## src/rtl/sample_tick_scheduler_if.sv

```systemverilog
// Configuration handshake and sample-clock outputs of the sample tick scheduler.
// The requester side uses the master modport; the scheduler uses the slave modport.
interface sample_tick_scheduler_if #(
    parameter int DIV_W = 16,
    parameter int CNT_W = 12
);
    logic             cfg_valid;
    logic             cfg_ready;
    logic [DIV_W-1:0] cfg_div;
    logic [CNT_W-1:0] cfg_len;
    logic             stop;
    logic             sclk;
    logic             tick;
    logic [CNT_W-1:0] tick_count;
    logic             busy;
    logic             done;

    modport master (
        output cfg_valid, cfg_div, cfg_len, stop,
        input  cfg_ready, sclk, tick, tick_count, busy, done
    );

    modport slave (
        input  cfg_valid, cfg_div, cfg_len, stop,
        output cfg_ready, sclk, tick, tick_count, busy, done
    );
endinterface

```

## src/rtl/sample_tick_scheduler.sv

```systemverilog
// Generates bursts of sample periods: a divided sample clock, a per-period tick strobe,
// a tick counter and a done pulse, with graceful stop and continuous (len=0) mode.
module sample_tick_scheduler #(
    parameter int DIV_W = 16,
    parameter int CNT_W = 12
) (
    input logic                   clk,
    input logic                   rst_n,
    sample_tick_scheduler_if.slave bus
);
    typedef enum logic [1:0] {IDLE, RUN, DONE} state_t;

    state_t           state, next_state;
    logic [DIV_W-1:0] div, period_cnt;
    logic [CNT_W-1:0] len, tick_cnt, tick_cnt_next;
    logic             stop_pend;
    logic             armed;
    logic             handshake, period_end, last_tick, end_burst;

    assign tick_cnt_next  = tick_cnt + CNT_W'(1);
    assign bus.tick_count = tick_cnt;

    always_ff @(posedge clk or negedge rst_n) begin
        if (!rst_n) begin
            state <= IDLE;
        end else begin
            state <= next_state;
        end
    end

    always_comb begin
        next_state    = state;
        handshake     = 1'b0;
        period_end    = 1'b0;
        last_tick     = 1'b0;
        end_burst     = 1'b0;
        bus.cfg_ready = 1'b0;
        bus.busy      = 1'b0;
        bus.done      = 1'b0;
        bus.tick      = 1'b0;
        bus.sclk      = 1'b0;
        case (state)
            IDLE: begin
                // armed keeps ready low until the first edge after reset release
                bus.cfg_ready = armed;
                handshake     = armed && bus.cfg_valid;
                if (handshake) begin
                    next_state = RUN;
                end
            end
            RUN: begin
                bus.busy   = 1'b1;
                period_end = (period_cnt == div - DIV_W'(1));
                bus.tick   = period_end;
                bus.sclk   = (period_cnt >= (div >> 1));
                last_tick  = (len != '0) && (tick_cnt_next == len);
                end_burst  = period_end && (bus.stop || stop_pend || last_tick);
                if (end_burst) begin
                    next_state = DONE;
                end
            end
            DONE: begin
                bus.busy   = 1'b1;
                bus.done   = 1'b1;
                next_state = IDLE;
            end
            default: begin
                next_state = IDLE;
            end
        endcase
    end

    always_ff @(posedge clk or negedge rst_n) begin
        if (!rst_n) begin
            div        <= DIV_W'(2);
            len        <= '0;
            period_cnt <= '0;
            tick_cnt   <= '0;
            stop_pend  <= 1'b0;
            armed      <= 1'b0;
        end else begin
            armed <= 1'b1;
            if (handshake) begin
                // divisors below 2 cannot form a low and a high phase
                div        <= (bus.cfg_div < DIV_W'(2)) ? DIV_W'(2) : bus.cfg_div;
                len        <= bus.cfg_len;
                period_cnt <= '0;
                tick_cnt   <= '0;
                stop_pend  <= 1'b0;
            end else if (state == RUN) begin
                period_cnt <= period_end ? '0 : period_cnt + DIV_W'(1);
                if (period_end) begin
                    tick_cnt <= tick_cnt_next;
                end
                if (end_burst) begin
                    stop_pend <= 1'b0;
                end else if (bus.stop) begin
                    stop_pend <= 1'b1;
                end
            end
        end
    end
endmodule

```

## src/flat_wrapper.sv

```systemverilog
// flat-port wrapper written by rule: the top's interface ports become plain ports
module sample_tick_scheduler_flat 
#(
    parameter int DIV_W = 16,
    parameter int CNT_W = 12
)
  (clk, rst_n, bus_cfg_valid, bus_cfg_div, bus_cfg_len, bus_stop, bus_cfg_ready, bus_sclk, bus_tick, bus_tick_count, bus_busy, bus_done);
  sample_tick_scheduler_if #(.DIV_W(DIV_W), .CNT_W(CNT_W)) bus_i ();
  input logic clk;
  input logic rst_n;
  input wire logic [$bits(bus_i.cfg_valid)-1:0] bus_cfg_valid;
  input wire logic [$bits(bus_i.cfg_div)-1:0] bus_cfg_div;
  input wire logic [$bits(bus_i.cfg_len)-1:0] bus_cfg_len;
  input wire logic [$bits(bus_i.stop)-1:0] bus_stop;
  output wire logic [$bits(bus_i.cfg_ready)-1:0] bus_cfg_ready;
  output wire logic [$bits(bus_i.sclk)-1:0] bus_sclk;
  output wire logic [$bits(bus_i.tick)-1:0] bus_tick;
  output wire logic [$bits(bus_i.tick_count)-1:0] bus_tick_count;
  output wire logic [$bits(bus_i.busy)-1:0] bus_busy;
  output wire logic [$bits(bus_i.done)-1:0] bus_done;
  assign bus_i.cfg_valid = bus_cfg_valid;
  assign bus_i.cfg_div = bus_cfg_div;
  assign bus_i.cfg_len = bus_cfg_len;
  assign bus_i.stop = bus_stop;
  assign bus_cfg_ready = bus_i.cfg_ready;
  assign bus_sclk = bus_i.sclk;
  assign bus_tick = bus_i.tick;
  assign bus_tick_count = bus_i.tick_count;
  assign bus_busy = bus_i.busy;
  assign bus_done = bus_i.done;
  sample_tick_scheduler #(.DIV_W(DIV_W), .CNT_W(CNT_W)) u_core (.clk(clk), .rst_n(rst_n), .bus(bus_i));
endmodule
```

## config.mk

```make
export PLATFORM = asap7
export DESIGN_NAME = sample_tick_scheduler_flat
export DESIGN_NICKNAME = d
export VERILOG_FILES = /design/src/rtl/sample_tick_scheduler_if.sv /design/src/rtl/sample_tick_scheduler.sv /design/src/flat_wrapper.sv
export SDC_FILE = /design/constraint.sdc
export NUM_CORES = 1
export LEC_CHECK = 0
export BUFFER_PORTS_ARGS = -buffer_cell BUFx2_ASAP7_75t_R
export CAP_MARGIN = 20
export CORE_MARGIN = 1
export CORE_UTILIZATION = 30
export CORNER = TC
export DETAILED_ROUTE_END_ITERATION = 6
export PLACE_DENSITY = 0.51
export SYNTH_ARGS = -nofsm -noshare
export SYNTH_HDL_FRONTEND = slang
export SYNTH_SLANG_ARGS = --single-unit
```

## constraint.sdc

```tcl
# times in ps, capacitances in fF
create_clock -name clk -period 945 [get_ports clk]
set_clock_uncertainty 10 [all_clocks]
set_input_delay 94.5 -clock clk [delete_from_list [all_inputs] [get_ports clk]]
set_output_delay 94.5 -clock clk [all_outputs]
set_load 0.5 [all_outputs]
```

## asap7_excerpts/config.mk

```make
# Excerpt of asap7/config.mk
# The design's config.mk overrides what is set with ?=.
export DONT_USE_CELLS          = *x1p*_ASAP7* *xp*_ASAP7*
export DONT_USE_CELLS          += SDF* ICG*
export IO_PLACER_H             ?= M4
export IO_PLACER_V             ?= M5
export PLACE_DENSITY ?= 0.60
export MIN_ROUTING_LAYER       ?= M2
export MIN_CLK_ROUTING_LAYER   ?= M4
export MAX_ROUTING_LAYER       ?= M7
```

## asap7_excerpts/tech.lef

```lef
# Excerpt of asap7/lef/asap7_tech_1x_201209.lef
LAYER M2
  TYPE ROUTING ;
  DIRECTION HORIZONTAL ;
  WIDTH 0.018 ;
  PITCH 0.045 0.036 ;
END M2
LAYER M3
  TYPE ROUTING ;
  DIRECTION VERTICAL ;
  PITCH 0.036 ;
  WIDTH 0.018 ;
END M3
LAYER M4
  TYPE ROUTING ;
  DIRECTION HORIZONTAL ;
  PITCH 0.048 ;
  WIDTH 0.024 ;
END M4
LAYER M5
  TYPE ROUTING ;
  DIRECTION VERTICAL ;
  PITCH 0.048 ;
  WIDTH 0.024 ;
END M5
LAYER M6
  TYPE ROUTING ;
  DIRECTION HORIZONTAL ;
  PITCH 0.064 ;
  WIDTH 0.032 ;
END M6
LAYER M7
  TYPE ROUTING ;
  DIRECTION VERTICAL ;
  PITCH 0.064 ;
  WIDTH 0.032 ;
  TYPE ROUTING ;
  DIRECTION VERTICAL ;
END M7
# Excerpt of asap7/lef/asap7sc7p5t_28_R_1x_220121a.lef
SITE asap7sc7p5t
  CLASS CORE ;
  SIZE 0.054 BY 0.270 ;
END asap7sc7p5t
```

## asap7_excerpts/setRC.tcl

```tcl
# Excerpt of asap7/setRC.tcl
# kohm/um and fF/um, for estimates until the routed wires are extracted.
set_layer_rc -layer M2 -resistance 4.62311E-02 -capacitance 1.84542E-01
set_layer_rc -layer M3 -resistance 3.63251E-02 -capacitance 1.53955E-01
set_layer_rc -layer M4 -resistance 2.03083E-02 -capacitance 1.89434E-01
set_layer_rc -layer M5 -resistance 1.93005E-02 -capacitance 1.71593E-01
set_layer_rc -layer M6 -resistance 1.18619E-02 -capacitance 1.76146E-01
set_layer_rc -layer M7 -resistance 1.25311E-02 -capacitance 1.47030E-01
set_wire_rc -signal -resistance 3.23151E-02 -capacitance 1.73323E-01
set_wire_rc -clock -resistance 5.13971E-02 -capacitance 1.44549E-01
```

## asap7_excerpts/cells.lib

```liberty
/* An excerpt, not the whole library; the values are those that the flow read. It holds, for a
   selection of cell families, the type with the most instances after synthesis of the first run. It
   also covers part of the worst setup path after layout of the first run. Delay tables are given
   for some arcs of that path, cut to the rows and columns near its slews and loads. Where several
   tables fit an arc's edges, the slowest sets its delay; tables that set no delay on this path are
   left out. Units and nominal conditions, the same in each file, are given once. Other cells,
   attributes and tables are omitted. */
/* asap7/lib/NLDM/asap7sc7p5t_AO_RVT_TT_nldm_211120.lib.gz */
library (asap7sc7p5t_AO_RVT_TT_nldm_211120) {
  delay_model : table_lookup;
  capacitive_load_unit (1,ff);
  leakage_power_unit : "1pW";
  time_unit : "1ps";
  voltage_unit : "1V";
  nom_temperature : 25;
  nom_voltage : 0.7;
  operating_conditions (PVT_0P7V_25C) {
    process : 1;
    temperature : 25;
    voltage : 0.7;
  }
  lu_table_template (delay_template_7x7_x1) {
    variable_1 : input_net_transition;
    variable_2 : total_output_net_capacitance;
  }
  cell (AO21x1_ASAP7_75t_R) {
    area : 0.08748;
    leakage_power () {
      value : 121.333;
    }
    pin (Y) {
      direction : output;
      function : "(A1 * A2) + (B)";
      max_capacitance : 46.08;
    }
    pin (A1) {
      direction : input;
      capacitance : 0.556025;
    }
    pin (A2) {
      direction : input;
      capacitance : 0.57002;
    }
    pin (B) {
      direction : input;
      capacitance : 0.570737;
    }
  }
  cell (AOI21x1_ASAP7_75t_R) {
    area : 0.11664;
    pin (Y) {
      direction : output;
      function : "(!A1 * !B) + (!A2 * !B)";
      max_capacitance : 23.04;
      timing () {
        related_pin : "B";
        timing_sense : negative_unate;
        timing_type : combinational;
        when : "(A1 * !A2)";
        cell_rise (delay_template_7x7_x1) {
          index_1 ("5, 10, 20");
          index_2 ("0.36, 0.72");
          values ( \
            "8.80199, 10.2761", \
            "10.3047, 11.7541", \
            "13.0771, 14.8806" \
          );
        }
      }
    }
    pin (A1) {
      direction : input;
      capacitance : 1.11252;
    }
    pin (A2) {
      direction : input;
      capacitance : 0.963289;
    }
    pin (B) {
      direction : input;
      capacitance : 1.13437;
    }
  }
}
/* asap7/lib/NLDM/asap7sc7p5t_INVBUF_RVT_TT_nldm_220122.lib.gz */
library (asap7sc7p5t_INVBUF_RVT_TT_nldm_211120) {
  lu_table_template (delay_template_7x7_x1) {
    variable_1 : input_net_transition;
    variable_2 : total_output_net_capacitance;
  }
  cell (BUFx2_ASAP7_75t_R) {
    area : 0.0729;
    pin (Y) {
      direction : output;
      function : "A";
      max_capacitance : 92.16;
      timing () {
        related_pin : "A";
        timing_sense : positive_unate;
        timing_type : combinational;
        cell_rise (delay_template_7x7_x1) {
          index_1 ("40, 80, 160");
          index_2 ("1.44, 2.88");
          values ( \
            "27.6291, 31.04", \
            "34.9755, 38.488", \
            "44.65, 48.4698" \
          );
        }
      }
    }
    pin (A) {
      direction : input;
      capacitance : 0.534279;
    }
  }
  cell (INVx1_ASAP7_75t_R) {
    area : 0.04374;
    leakage_power () {
      value : 51.1588;
    }
    pin (Y) {
      direction : output;
      function : "!A";
      max_capacitance : 46.08;
    }
    pin (A) {
      direction : input;
      capacitance : 0.619928;
    }
  }
}
/* asap7/lib/NLDM/asap7sc7p5t_SEQ_RVT_TT_nldm_220123.lib */
library (asap7sc7p5t_SEQ_RVT_TT_nldm_220123) {
  lu_table_template (delay_template_7x7) {
    variable_1 : input_net_transition;
    variable_2 : total_output_net_capacitance;
  }
  cell (DFFASRHQNx1_ASAP7_75t_R) {
    area : 0.37908;
    leakage_power () {
      value : 288.555;
    }
    pin (QN) {
      direction : output;
      function : "IQN";
      max_capacitance : 46.08;
      timing () {
        related_pin : "CLK";
        timing_sense : non_unate;
        timing_type : rising_edge;
        cell_rise (delay_template_7x7) {
          index_1 ("20, 40, 80");
          index_2 ("2.88, 5.76, 11.52");
          values ( \
            "70.0939, 84.197, 108.496", \
            "75.668, 89.7751, 114.05", \
            "83.5705, 97.6775, 121.97" \
          );
        }
      }
    }
    pin (CLK) {
      direction : input;
      capacitance : 0.462899;
    }
    pin (D) {
      direction : input;
      capacitance : 0.561679;
    }
    pin (RESETN) {
      direction : input;
      capacitance : 0.73979;
    }
    pin (SETN) {
      direction : input;
      capacitance : 1.07945;
    }
    ff (IQN,IQNN) {
      clear : "!SETN";
      clocked_on : "CLK";
      next_state : "!D";
      preset : "!RESETN";
    }
  }
}
/* asap7/lib/NLDM/asap7sc7p5t_SIMPLE_RVT_TT_nldm_211120.lib.gz */
library (asap7sc7p5t_SIMPLE_RVT_TT_nldm_211120) {
  lu_table_template (delay_template_7x7_x1) {
    variable_1 : input_net_transition;
    variable_2 : total_output_net_capacitance;
  }
  cell (AND3x1_ASAP7_75t_R) {
    area : 0.08748;
    leakage_power () {
      value : 100.76;
    }
    pin (Y) {
      direction : output;
      function : "(A * B * C)";
      max_capacitance : 46.08;
    }
    pin (A) {
      direction : input;
      capacitance : 0.589755;
    }
    pin (B) {
      direction : input;
      capacitance : 0.553015;
    }
    pin (C) {
      direction : input;
      capacitance : 0.55229;
    }
  }
  cell (AND4x2_ASAP7_75t_R) {
    area : 0.11664;
    pin (Y) {
      direction : output;
      function : "(A * B * C * D)";
      max_capacitance : 92.16;
      timing () {
        related_pin : "D";
        timing_sense : positive_unate;
        timing_type : combinational;
        cell_rise (delay_template_7x7_x1) {
          index_1 ("10, 20, 40, 80");
          index_2 ("11.52, 23.04");
          values ( \
            "62.25, 85.9679", \
            "63.8108, 87.5492", \
            "66.5507, 90.2884", \
            "71.3448, 95.1587" \
          );
        }
      }
    }
    pin (A) {
      direction : input;
      capacitance : 0.594102;
    }
    pin (B) {
      direction : input;
      capacitance : 0.551155;
    }
    pin (C) {
      direction : input;
      capacitance : 0.548683;
    }
    pin (D) {
      direction : input;
      capacitance : 0.565816;
    }
  }
  cell (AND5x2_ASAP7_75t_R) {
    area : 0.2916;
    pin (Y) {
      direction : output;
      function : "(A * B * C * D * E)";
      max_capacitance : 368.64;
      timing () {
        related_pin : "B";
        timing_sense : positive_unate;
        timing_type : combinational;
        cell_rise (delay_template_7x7_x1) {
          index_1 ("40, 80, 160");
          index_2 ("5.76, 11.52");
          values ( \
            "53.0613, 66.2422", \
            "60.2541, 73.6135", \
            "69.7477, 83.212" \
          );
        }
      }
    }
    pin (A) {
      direction : input;
      capacitance : 0.997415;
    }
    pin (B) {
      direction : input;
      capacitance : 0.948971;
    }
    pin (C) {
      direction : input;
      capacitance : 0.977818;
    }
    pin (D) {
      direction : input;
      capacitance : 0.947618;
    }
    pin (E) {
      direction : input;
      capacitance : 0.934934;
    }
  }
  cell (XNOR2x2_ASAP7_75t_R) {
    area : 0.16038;
    leakage_power () {
      value : 236.537;
    }
    pin (Y) {
      direction : output;
      function : "(A * B) + (!A * !B)";
      max_capacitance : 92.16;
      timing () {
        related_pin : "A";
        timing_sense : negative_unate;
        timing_type : combinational;
        when : "!B";
        cell_fall (delay_template_7x7_x1) {
          index_1 ("5, 10, 20");
          index_2 ("1.44, 2.88");
          values ( \
            "33.7579, 37.3899", \
            "35.4331, 39.0641", \
            "38.5392, 42.1549" \
          );
        }
      }
    }
    pin (A) {
      direction : input;
      capacitance : 0.972655;
    }
    pin (B) {
      direction : input;
      capacitance : 0.940348;
    }
  }
}
```

# [Use of the excerpt's cells after synthesis of the first run]
[synth_cells_by_type] cell="DFFASRHQNx1" n=60 area_um2=22.745
[synth_cells_by_type] cell="INVx1" n=57 area_um2=2.493
[synth_cells_by_type] cell="AO21x1" n=45 area_um2=3.937
[synth_cells_by_type] cell="AND3x1" n=32 area_um2=2.799
[synth_cells_by_type] cell="XNOR2x2" n=30 area_um2=4.811
[synth_cells_by_type] cell="BUFx2" n=20 area_um2=1.458
[synth_cells_by_type] cell="AOI21x1" n=18 area_um2=2.100
[synth_cells_by_type] cell="AND5x2" n=1 area_um2=0.292
[synth_cells_by_type] cell="AND4x2" n=1 area_um2=0.117
[synth_cells_by_type] cell="other types (29)" n=192 area_um2=20.397
[synth_cells_by_type] cell="total" n=456 area_um2=61.149

# [Cell delays on the worst setup path of the routed design of the first run]
# Loads are pin plus wire capacitance. Wire resistance can move a delay away from a plain table lookup.
[layout_launch] kind="register -> output" launch_clock_arrival_ps=61.6
[layout_arcs] cell="DFFASRHQNx1" arc="CLK->QN" edges="rise->rise" input_wire_delay_ps=0.0 input_slew_ps=21.5 fanout=7 load_fF=6.64 cell_delay_ps=88.0 t_out_ps=149.6
[layout_arcs] cell="AND5x2" arc="B->Y" edges="rise->rise" input_wire_delay_ps=0.8 input_slew_ps=72.6 fanout=8 load_fF=6.67 cell_delay_ps=60.7 t_out_ps=211.1
[layout_arcs] cell="AND4x1" arc="C->Y" edges="rise->rise" input_wire_delay_ps=0.7 input_slew_ps=41.0 fanout=1 load_fF=1.06 cell_delay_ps=37.4 t_out_ps=249.2
[layout_arcs] cell="XNOR2x2" arc="A->Y" edges="rise->fall" input_wire_delay_ps=0.1 input_slew_ps=18.6 fanout=2 load_fF=2.35 cell_delay_ps=40.3 t_out_ps=289.6
[layout_arcs] cell="AOI21x1" arc="B->Y" edges="fall->rise" input_wire_delay_ps=0.1 input_slew_ps=15.3 fanout=1 load_fF=0.56 cell_delay_ps=12.6 t_out_ps=302.3
[layout_arcs] cell="AND5x1" arc="D->Y" edges="rise->rise" input_wire_delay_ps=0.0 input_slew_ps=13.8 fanout=2 load_fF=1.85 cell_delay_ps=45.9 t_out_ps=348.3
[layout_arcs] cell="AND4x2" arc="D->Y" edges="rise->rise" input_wire_delay_ps=0.2 input_slew_ps=25.8 fanout=21 load_fF=21.54 cell_delay_ps=79.6 t_out_ps=428.1
[layout_arcs] cell="BUFx2" arc="A->Y" edges="rise->rise" input_wire_delay_ps=10.5 input_slew_ps=117.3 fanout=1 load_fF=0.62 cell_delay_ps=37.4 t_out_ps=475.9
[layout_path_end] t_arrival_ps=476.0 t_required_ps=840.5 path_slack_ps=364.5

==> flow_summary.ini, run 1 <==
[global_routing]
track_usage_pct = 6.20
busiest_layer = M2
grt_remaining_overflow = 0
grt_pass1_vias = 4038
grt_use_m2_pct = 14.4
grt_max_degree = 61
gr-usage-m4_pct = 1.67
grt_use_m3_pct = 12.0
grt_pass1_wl_um = 2090

[worst_setup_path]
critPathMaxFanout = 21
crit_type = register to primary output
arrival_ps = 476
max_stage_delay_ps = 88
crit_path_end_kind = primary output
setup.worst_path.start_class = register
cp_cell_sequence = AND5x2 > AND4x1 > XNOR2x2 > AOI21x1 > AND5x1 > AND4x2 > BUFx2
crit_slowest_cell = DFFASRHQNx1
critPathRequiredTime_ps = 841

[sta]
max_slew_margin_pct = 27.1
setup_tns_ps = 0
rsz0062_at_grt = false
max_freq_mhz = 1720
finalSetupViolCount = 0
worstMarginPinSlew_ps = 233
hold_viol = 0
period_needed_ps = 580
period_share_pct = 61.4
drv_slew = 0

[detailed_routing]
routed_wl_um = 1320
firstDrtPassIters = 4
drt-initial-drc-count = 135
wl_per_cell_um = 1.99
vias_per_cell = 6.71
drc_errors = 0
vias = 4437
ant_nets = 0

[finish]
design_area_um2 = 70.3
areaGrowthSynthToFinish_pct = 15.0
diodes = 0
fillers = 1004
drive_above_1_share_pct = 30.3
instances_no_fill = 661
utilization_pct = 35.3
nets = 584

[floorplan]
die_x_um = 16.3
fp.coreArea_um2 = 199
fp.dieH_um = 16.3
core.rowCount = 52
pin_count = 49
initial_core_util_pct = 30.7
die_area_um2 = 265

[pwr]
power_switching_mw = 0.147
peakVddDrop_v = 0.00131
power_frac_comb_pct = 46.9
p_leak_nw = 51.1
intPower_mw = 0.230
power_density_nw_per_um2 = 5360
clkPwrFrac_pct = 16.9
netSwitchingFraction_pct = 38.9
fin_total_pwr_mw = 0.377
pwr-share-seq_pct = 36.2

[synthesis]
syn_area_per_cell_um2 = 0.134
netlist_instances = 456
ys_seq_area_share_pct = 37.2
yosysWarnings = 1
synth_area_um2 = 61.1
ys_ff_latch = 60
synth.distinct_cells = 38

[place]
placedInstanceArea_um2 = 68.4
placed_cells = 645
port-buffer-count = 48
gp_congestion = 0.536
dpl.hpwl_um = 978

[hold_path]
worst_hold_path_type = input port to register

[outcome]
status = finished clean

[clocking]
clk_latency_ps = 62
post_cts_resized = 0
htreeDepth = 3
clk_path_buf_depth = 2
cts_buffers = 9
hold_buffers = 0
cts_tree = done
clkSlewWorstSetupHoldPaths_ps = 22
cts_setup_buffers = 0
clock_tree.root_cell = BUFx4
cts_sinks = 60

[flow_run]
max-cap-violations = 0
## layer usage
metal  part of all wire [%]  wire (um)
M6                        0          0
M3                       49        640
M7                        0          0
M2                       42        550
M4                      6.5         86
M5                      2.8         37
## path summary, 6_finish.rpt
check | start | endpoint | slack [ps] | depth (start not counted)
min | bus_cfg_len[7] | u_core.len[7]$_DFFE_PN0P_ | 40 | 2
min reg2reg | u_core.period_cnt[15]$_DFFE_PN0P_ | u_core.period_cnt[15]$_DFFE_PN0P_ | 59 | 1
max reg2reg | u_core.state[1]$_DFFE_PN0P_ | u_core.period_cnt[3]$_DFFE_PN0P_ | 466 | 7
min in group asynchronous | rst_n | u_core.period_cnt[15]$_DFFE_PN0P_ | 66 | 2
max in group asynchronous | rst_n | u_core.div[1]$_DFFE_PN1P_ | 760 | 2
max | u_core.div[1]$_DFFE_PN1P_ | bus_tick | 365 | 7
## placed cells by master (no fill, tap or decap), types with 2 or more instances in the layout
master       count
INVx1           57
XNOR2x2         30
OR4x1            9
AO21x1          45
NOR2x1          23
MAJx2            6
AOI21x1         18
OR3x1           23
BUFx10           2
BUFx8            2
AND4x1          10
AO32x1           2
AND5x1           5
OR5x1            4
AND3x1          32
OAI22x1          3
OA21x2          22
AND3x4           2
OA211x2          4
NAND3x1          2
AND2x2          18
AO22x1           2
BUFx2           49
DFFASRHQNx1     60
TIEHIx1         61
BUFx4            9
OAI21x1         15
OR2x2            8
NAND2x1         14
XOR2x2           8
## power by group through the flow
stage	registers (mW)	logic, mW	clock network, mW
floorplan	0.122	0.173	0
global placement	0.138	0.175	0
detailed placement	0.139	0.177	0
CTS	0.137	0.177	0.0650
global route	0.140	0.186	0.0674
finish	0.137	0.177	0.0638
## logic make-up (layout without fill, tap and decap cells)
logic type	Yosys count	count (layout)	share of synthesized area (%)
other	1	61	0.0715
AND/OR/NAND/NOR	154	154	24.0
AO/OA/AOI/OAI	115	115	19.8
adder cells (fa/ha/maj)	6	6	1.29
buffers and inverters	81	122	7.32
flip-flops	60	60	37.2
XOR/XNOR	39	39	10.3
## sequential cells by signal, summed over array words and instances (netlist names)
signal	count
u_core.div	16
u_core.period_cnt	16
u_core.armed	1
u_core.len	12
u_core.state	2
u_core.bus.tick_count	12
u_core.stop_pend	1
## cells in the mapped netlist
library cell  instances  area share [%]
AND3x2                1            0.17
AND3x1               32             4.6
OA21x2               22             3.7
NOR2x2                1            0.24
OR3x1                23             3.3
AND5x2                1            0.48
BUFx6f                3            0.72
AO221x1               1            0.24
MAJx2                 6             1.3
XOR2x2                8             2.1
TIEHIx1               1           0.072
BUFx3                 1            0.14
AND4x2                1            0.19
NAND2x1              14             2.0
AND2x2               18             2.6
OAI21x1              15             2.9
AND5x1                5            0.95
AO21x1               45             6.4
NOR2x1               23             3.3
AO32x1                2            0.38
NAND3x1               2            0.52
AO22x1                2            0.43
OR4x1                 9             1.5
XNOR2x2              30             7.9
OR5x1                 4            0.76
AO31x2                1            0.38
AND4x1               10             1.7
AOI22x1               1            0.24
AOI21x1              18             3.4
BUFx2                20             2.4
INVx1                57             4.1
DFFASRHQNx1          60              37
AO222x2               1            0.29
OR2x2                 8             1.1
XNOR2x1               1            0.29
OA211x2               4            0.76
OAI22x1               3            0.72
AND3x4                2            0.67
## stage by stage
| step | hold WS (ps) | worst slack, ps |
|---|---|---|
| 2_1_floorplan | 53.8 | 512 |
| 3_5_place_dp | 60.0 | 435 |
| 6_report | 40.0 | 365 |
| 5_1_grt | 35.1 | 347 |
| 3_3_place_gp | 59.5 | 442 |
| 4_1_cts | 37.3 | 364 |
## final cells by class
class / count / area (um^2) / share of cell area [%]
Multi-Input combinational cell: 314 / 33.9 / 48.2
Inverter: 57 / 2.49 / 3.55
Tap cell: 104 / 3.03 / 4.31
Clock inverter: 2 / 0.160 / 0.228
Sequential cell: 60 / 22.7 / 32.3
Tie cell: 61 / 2.67 / 3.79
Timing Repair Buffer: 49 / 3.59 / 5.10
Clock buffer: 14 / 1.75 / 2.49
## critical path, delay by kind of cell (launching register included)
kind	cells	cell delay (ps)
simple gates	4	224
compound gates	1	13
flops	1	88
xor+xnor	1	40
buf+inv	1	37
Note: power is estimated with default switching activity, not from simulation.
==> run 2: changes to the inputs <==
clock period = 610 ps   (was 945 ps; I/O delays follow)
==> flow_summary.ini, run 2 (synthesized netlist as in run 1, its figures left out) <==
[detailed_routing]
wl_per_cell_um = 2.00
drc_errors = 0
wl_m3_um = 644
vias_per_cell = 6.70
vias = 4457
wirelength_m2_um = 568
ant_nets = 0
wl_m4_um = 74
routed_wl_um = 1330
drt-initial-drc-count = 124
firstDrtPassIters = 2

[sta]
period_needed_ps = 551
period_share_pct = 90.4
drv_slew = 0
max_slew_margin_pct = 36.1
hold_ws_ps = 5.53
finalSetupViolCount = 0
worstMarginPinSlew_ps = 205
hold_viol = 0
finalWorstSetupSlack_ps = 58.8
setup_tns_ps = 0
rsz0062_at_grt = false
max_freq_mhz = 1810

[finish]
design_area_um2 = 70.4
final_cell_mix = 61 x TIEHIx1, 60 x DFFASRHQNx1, 57 x INVx1
nets = 588
areaGrowthSynthToFinish_pct = 15.2
utilization_pct = 35.3
fillers = 1005
diodes = 0
layout_commonest_cell = TIEHIx1
drive_above_1_share_pct = 30.8
reg_top3 = u_core.div x16, u_core.period_cnt x16
instances_no_fill = 665

[clocking]
clk_latency_ps = 63
cts_setup_buffers = 0
cts_sinks = 60
clk_path_buf_depth = 2
clock_tree.root_cell = BUFx4
htreeDepth = 3
post_cts_resized = 0
cts_tree = done
hold_buffers = 0
clkSlewWorstSetupHoldPaths_ps = 23
cts_buffers = 9

[hold_path]
worst_hold_path_type = input port to register
hp-start = bus_cfg_len[11]
hold_end = u_core.len[11]$_DFFE_PN0P_
holdPathStages = 2

[place]
gp_congestion = 0.535
dpl.hpwl_um = 987
port-buffer-count = 48
placedInstanceArea_um2 = 68.5
placed_cells = 646
post-place-ws_ps = 132

[worst_setup_path]
crit_type = register to primary output
reg2reg_to = u_core.bus.tick_count[9]$_DFFE_PN0P_
cp_cell_sequence = AND5x2 > AND4x1 > XNOR2x2 > AOI21x1 > AND5x1 > AND4x2 > BUFx2
setup.worst_path.start_class = register
critPathRequiredTime_ps = 539
critPathMaxFanout = 21
max_stage_delay_ps = 89
crit_slowest_cell = DFFASRHQNx1
worstReg2RegStart = u_core.div[1]$_DFFE_PN1P_
crit_path_end_kind = primary output
r2r_slack_ps = 141
arrival_ps = 480
reg2reg_depth = 8

[pwr]
pwr-share-seq_pct = 36.6
power_frac_comb_pct = 47.7
peakVddDrop_v = 0.00163
power_density_nw_per_um2 = 8190
power_switching_mw = 0.231
clkPwrFrac_pct = 15.8
netSwitchingFraction_pct = 40.0
p_leak_nw = 51.2
intPower_mw = 0.346
fin_total_pwr_mw = 0.577

[floorplan]
pin_count = 49
core.rowCount = 52
die_area_um2 = 265
fp.coreArea_um2 = 199
fp.dieH_um = 16.3
die_x_um = 16.3
initial_core_util_pct = 30.7

[outcome]
status = finished clean

[global_routing]
grt_pass1_wl_um = 2100
grt_remaining_overflow = 0
grt_pass1_vias = 4097
track_usage_pct = 6.31
grt_max_degree = 43

[flow_run]
max-cap-violations = 0
[run 2: changes by cell type in the layout (fill, tap and decap cells not counted)]
| cell | delta |
|---|---|
| BUFx8 | -1 |
| BUFx3 | +1 |
| BUFx2 | +2 |
| INVx3 | +1 |
| INVx4 | +2 |
| BUFx10 | -1 |
[run 2: final cells by class]
type	instances	area [um^2]	share of cell area, %
flip-flops and latches	60	22.7	32.3
well taps	104	3.03	4.31
clock buffers	11	1.30	1.84
clock inverters	5	0.408	0.580
repair buffers	53	3.89	5.53
multi-input cells	314	33.9	48.1
inverters	57	2.49	3.54
tie cells	61	2.67	3.79
[run 2: layer usage]
metal / GRT usage, % / share of wire (%) / up-vias
M7: 0 / 0 / -
M6: 0 / 0 / 0
M5: 2.30 / 3.5 / 0
M4: 1.68 / 5.6 / 42
M3: 11.9 / 48 / 155
M2: 15.0 / 43 / 2563
M1: - / - / 1697
[run 2: worst max-delay path, delay by kind of cell, from the launching register on]
| family | cells | cell delay, ps |
|---|---|---|
| xor gates and xnor gates | 1 | 41 |
| buffers and inverters | 1 | 37 |
| DFF | 1 | 89 |
| AOI/OAI and AO/OA | 1 | 13 |
| and+or+nand+nor | 4 | 226 |
[run 2: power groups by stage]
stage	logic [mW]	clock network, mW	registers, mW
2_1_floorplan	0.269	0	0.189
5_1_grt	0.289	0.0969	0.216
3_5_place_dp	0.274	0	0.214
3_3_place_gp	0.272	0	0.214
4_1_cts	0.275	0.0929	0.211
6_report	0.275	0.0908	0.211
[run 2: worst max path at each step]
stage                               from                                    to  slack, ps
2_1_floorplan  u_core.div[4]$_DFFE_PN0P_  u_core.bus.tick_count[1]$_DFFE_PN0P_        208
3_3_place_gp   u_core.div[1]$_DFFE_PN1P_                              bus_tick        140
3_5_place_dp   u_core.div[1]$_DFFE_PN1P_                              bus_tick        132
4_1_cts        u_core.div[1]$_DFFE_PN1P_                              bus_tick         58
5_1_grt        u_core.div[1]$_DFFE_PN1P_                              bus_tick         42
6_report       u_core.div[1]$_DFFE_PN1P_                              bus_tick         59
==> run 3: changes to the inputs <==
PLACE_DENSITY = 0.53   (was 0.51)
clock period = 470 ps   (was 610 ps; I/O delays follow)
==> flow_summary.ini, run 3 (synthesized netlist as in run 1, its figures left out) <==
[outcome]
status = finished clean

[finish]
layout_commonest_cell = BUFx2
reg_top3 = u_core.div x16, u_core.period_cnt x16
areaGrowthSynthToFinish_pct = 19.9
final_cell_mix = 66 x BUFx2, 61 x TIEHIx1, 60 x DFFASRHQNx1
diodes = 0
drive_above_1_share_pct = 34.5
nets = 621

[sta]
period_share_pct = 97.0
period_needed_ps = 456
max_freq_mhz = 2190
max_slew_margin_pct = 51.6
worstMarginPinSlew_ps = 155
rsz0062_at_grt = false
finalSetupViolCount = 0
setup_tns_ps = 0
hold_viol = 0
drv_slew = 0

[worst_setup_path]
cp_num_buf_inv = 1
max_stage_delay_ps = 72
critPathRequiredTime_ps = 413
crit_path_end_kind = primary output
crit_type = register to primary output
setup.worst_path.start_class = register
path_delay_family = simple AND/OR/NAND/NOR gates
arrival_ps = 399
cp_cell_sequence = AND5x2 > AND4x1 > XNOR2x2 > AOI21x1 > AND5x1 > AND4x2 > BUFx2
critPathMaxFanout = 7
crit_slowest_cell = DFFASRHQNx1

[floorplan]
die_x_um = 16.3
fp.coreArea_um2 = 199
fp.dieH_um = 16.3
die_area_um2 = 265
pin_count = 49
initial_core_util_pct = 30.7
core.rowCount = 52

[detailed_routing]
routed_wl_um = 1400
drt-initial-drc-count = 144
vias = 4626
drc_errors = 0
ant_nets = 0
wl_per_cell_um = 2.01
vias_per_cell = 6.63
firstDrtPassIters = 3

[pwr]
fin_total_pwr_mw = 0.785
power_density_nw_per_um2 = 10700
p_leak_nw = 55.4
peakVddDrop_v = 0.00228

[global_routing]
grt_remaining_overflow = 0
grt_pass1_vias = 4200
track_usage_pct = 6.55
grt_max_degree = 33
grt_pass1_wl_um = 2170

[place]
gp_congestion = 0.534
dpl.hpwl_um = 1030
port-buffer-count = 48

[clocking]
clock_tree.root_cell = BUFx4
clkSlewWorstSetupHoldPaths_ps = 22
cts_sinks = 60
clk_path_buf_depth = 2
clk_latency_ps = 63
htreeDepth = 3
cts_buffers = 9
cts_tree = done

[flow_run]
max-cap-violations = 0

[hold_path]
worst_hold_path_type = input port to register
-- run 3: routing by layer --
layer  routed length [um]  GRT usage, %  vias up  share of wire (%)
M1                      -             -     1767                  -
M2                    572          15.1     2589                 41
M3                    684          12.8      223                 49
M4                     96          1.65       47                6.8
M5                     51          2.49        0                3.6
M6                      0             0        0                  0
M7                      0             0        -                  0
-- run 3: path summary, 6_finish.rpt --
| check | slack [ps] | startpoint | cells past startpoint | endpoint |
|---|---|---|---|---|
| setup reg to reg | 25 | u_core.div[3]$_DFFE_PN0P_ | 8 | u_core.bus.tick_count[5]$_DFFE_PN0P_ |
| min in group asynchronous | 15 | rst_n | 2 | u_core.period_cnt[11]$_DFFE_PN0P_ |
| hold reg to reg | 60 | u_core.period_cnt[15]$_DFFE_PN0P_ | 1 | u_core.period_cnt[15]$_DFFE_PN0P_ |
| setup / recovery | 14 | u_core.div[3]$_DFFE_PN0P_ | 7 | bus_tick |
| max in group asynchronous | 320 | rst_n | 3 | u_core.armed$_DFF_PN0_ |
| hold / removal | 5 | bus_stop | 3 | u_core.state[0]$_DFFE_PN0P_ |
-- run 3: metrics by stage --
stage	cells	utilization (%)	cell area [um^2]	setup WS, ps	hold WS (ps)
4_1_cts	696	36.7	73.2	1.18	2.69
5_1_grt	698	36.8	73.3	1.06	1.96
6_report	698	36.8	73.3	14.1	5.28
2_1_floorplan	516	-	63.8	67.9	10.3
3_5_place_dp	661	35.0	69.8	29.8	60.0
3_3_place_gp	661	35.0	69.8	35.5	59.4
-- run 3: final cells by class --
cell class | count | area [um^2]
Clock inverter | 2 | 0.146
Inverter | 57 | 2.49
Tie cell | 61 | 2.67
Fill cell | 1001 | 126
Tap cell | 104 | 3.03
Multi-Input combinational cell | 315 | 34.0
Sequential cell | 60 | 22.7
Clock buffer | 14 | 1.78
Timing Repair Buffer | 85 | 6.49
-- run 3: tightest hold or removal path: stages --
cell and delay, ps:
BUFx2 16, OR3x1 18, AOI21x1 10
-- run 3: what timing repair did --
item                                   4_1_cts  5_1_grt
setup endpoints to repair                    1        1
pin swaps                                    1        1
hold buffers                                17        0
resized for setup                            0        0
endpoints found under the hold margin       19        0
cloned                                       1        0
setup buffers                                1        2
-- run 3: report_power, final --
part / switching [mW] / internal, mW / total [mW]
logic: 0.179 / 0.218 / 0.397
registers: 0.0652 / 0.193 / 0.259
clock network: 0.0577 / 0.0716 / 0.129
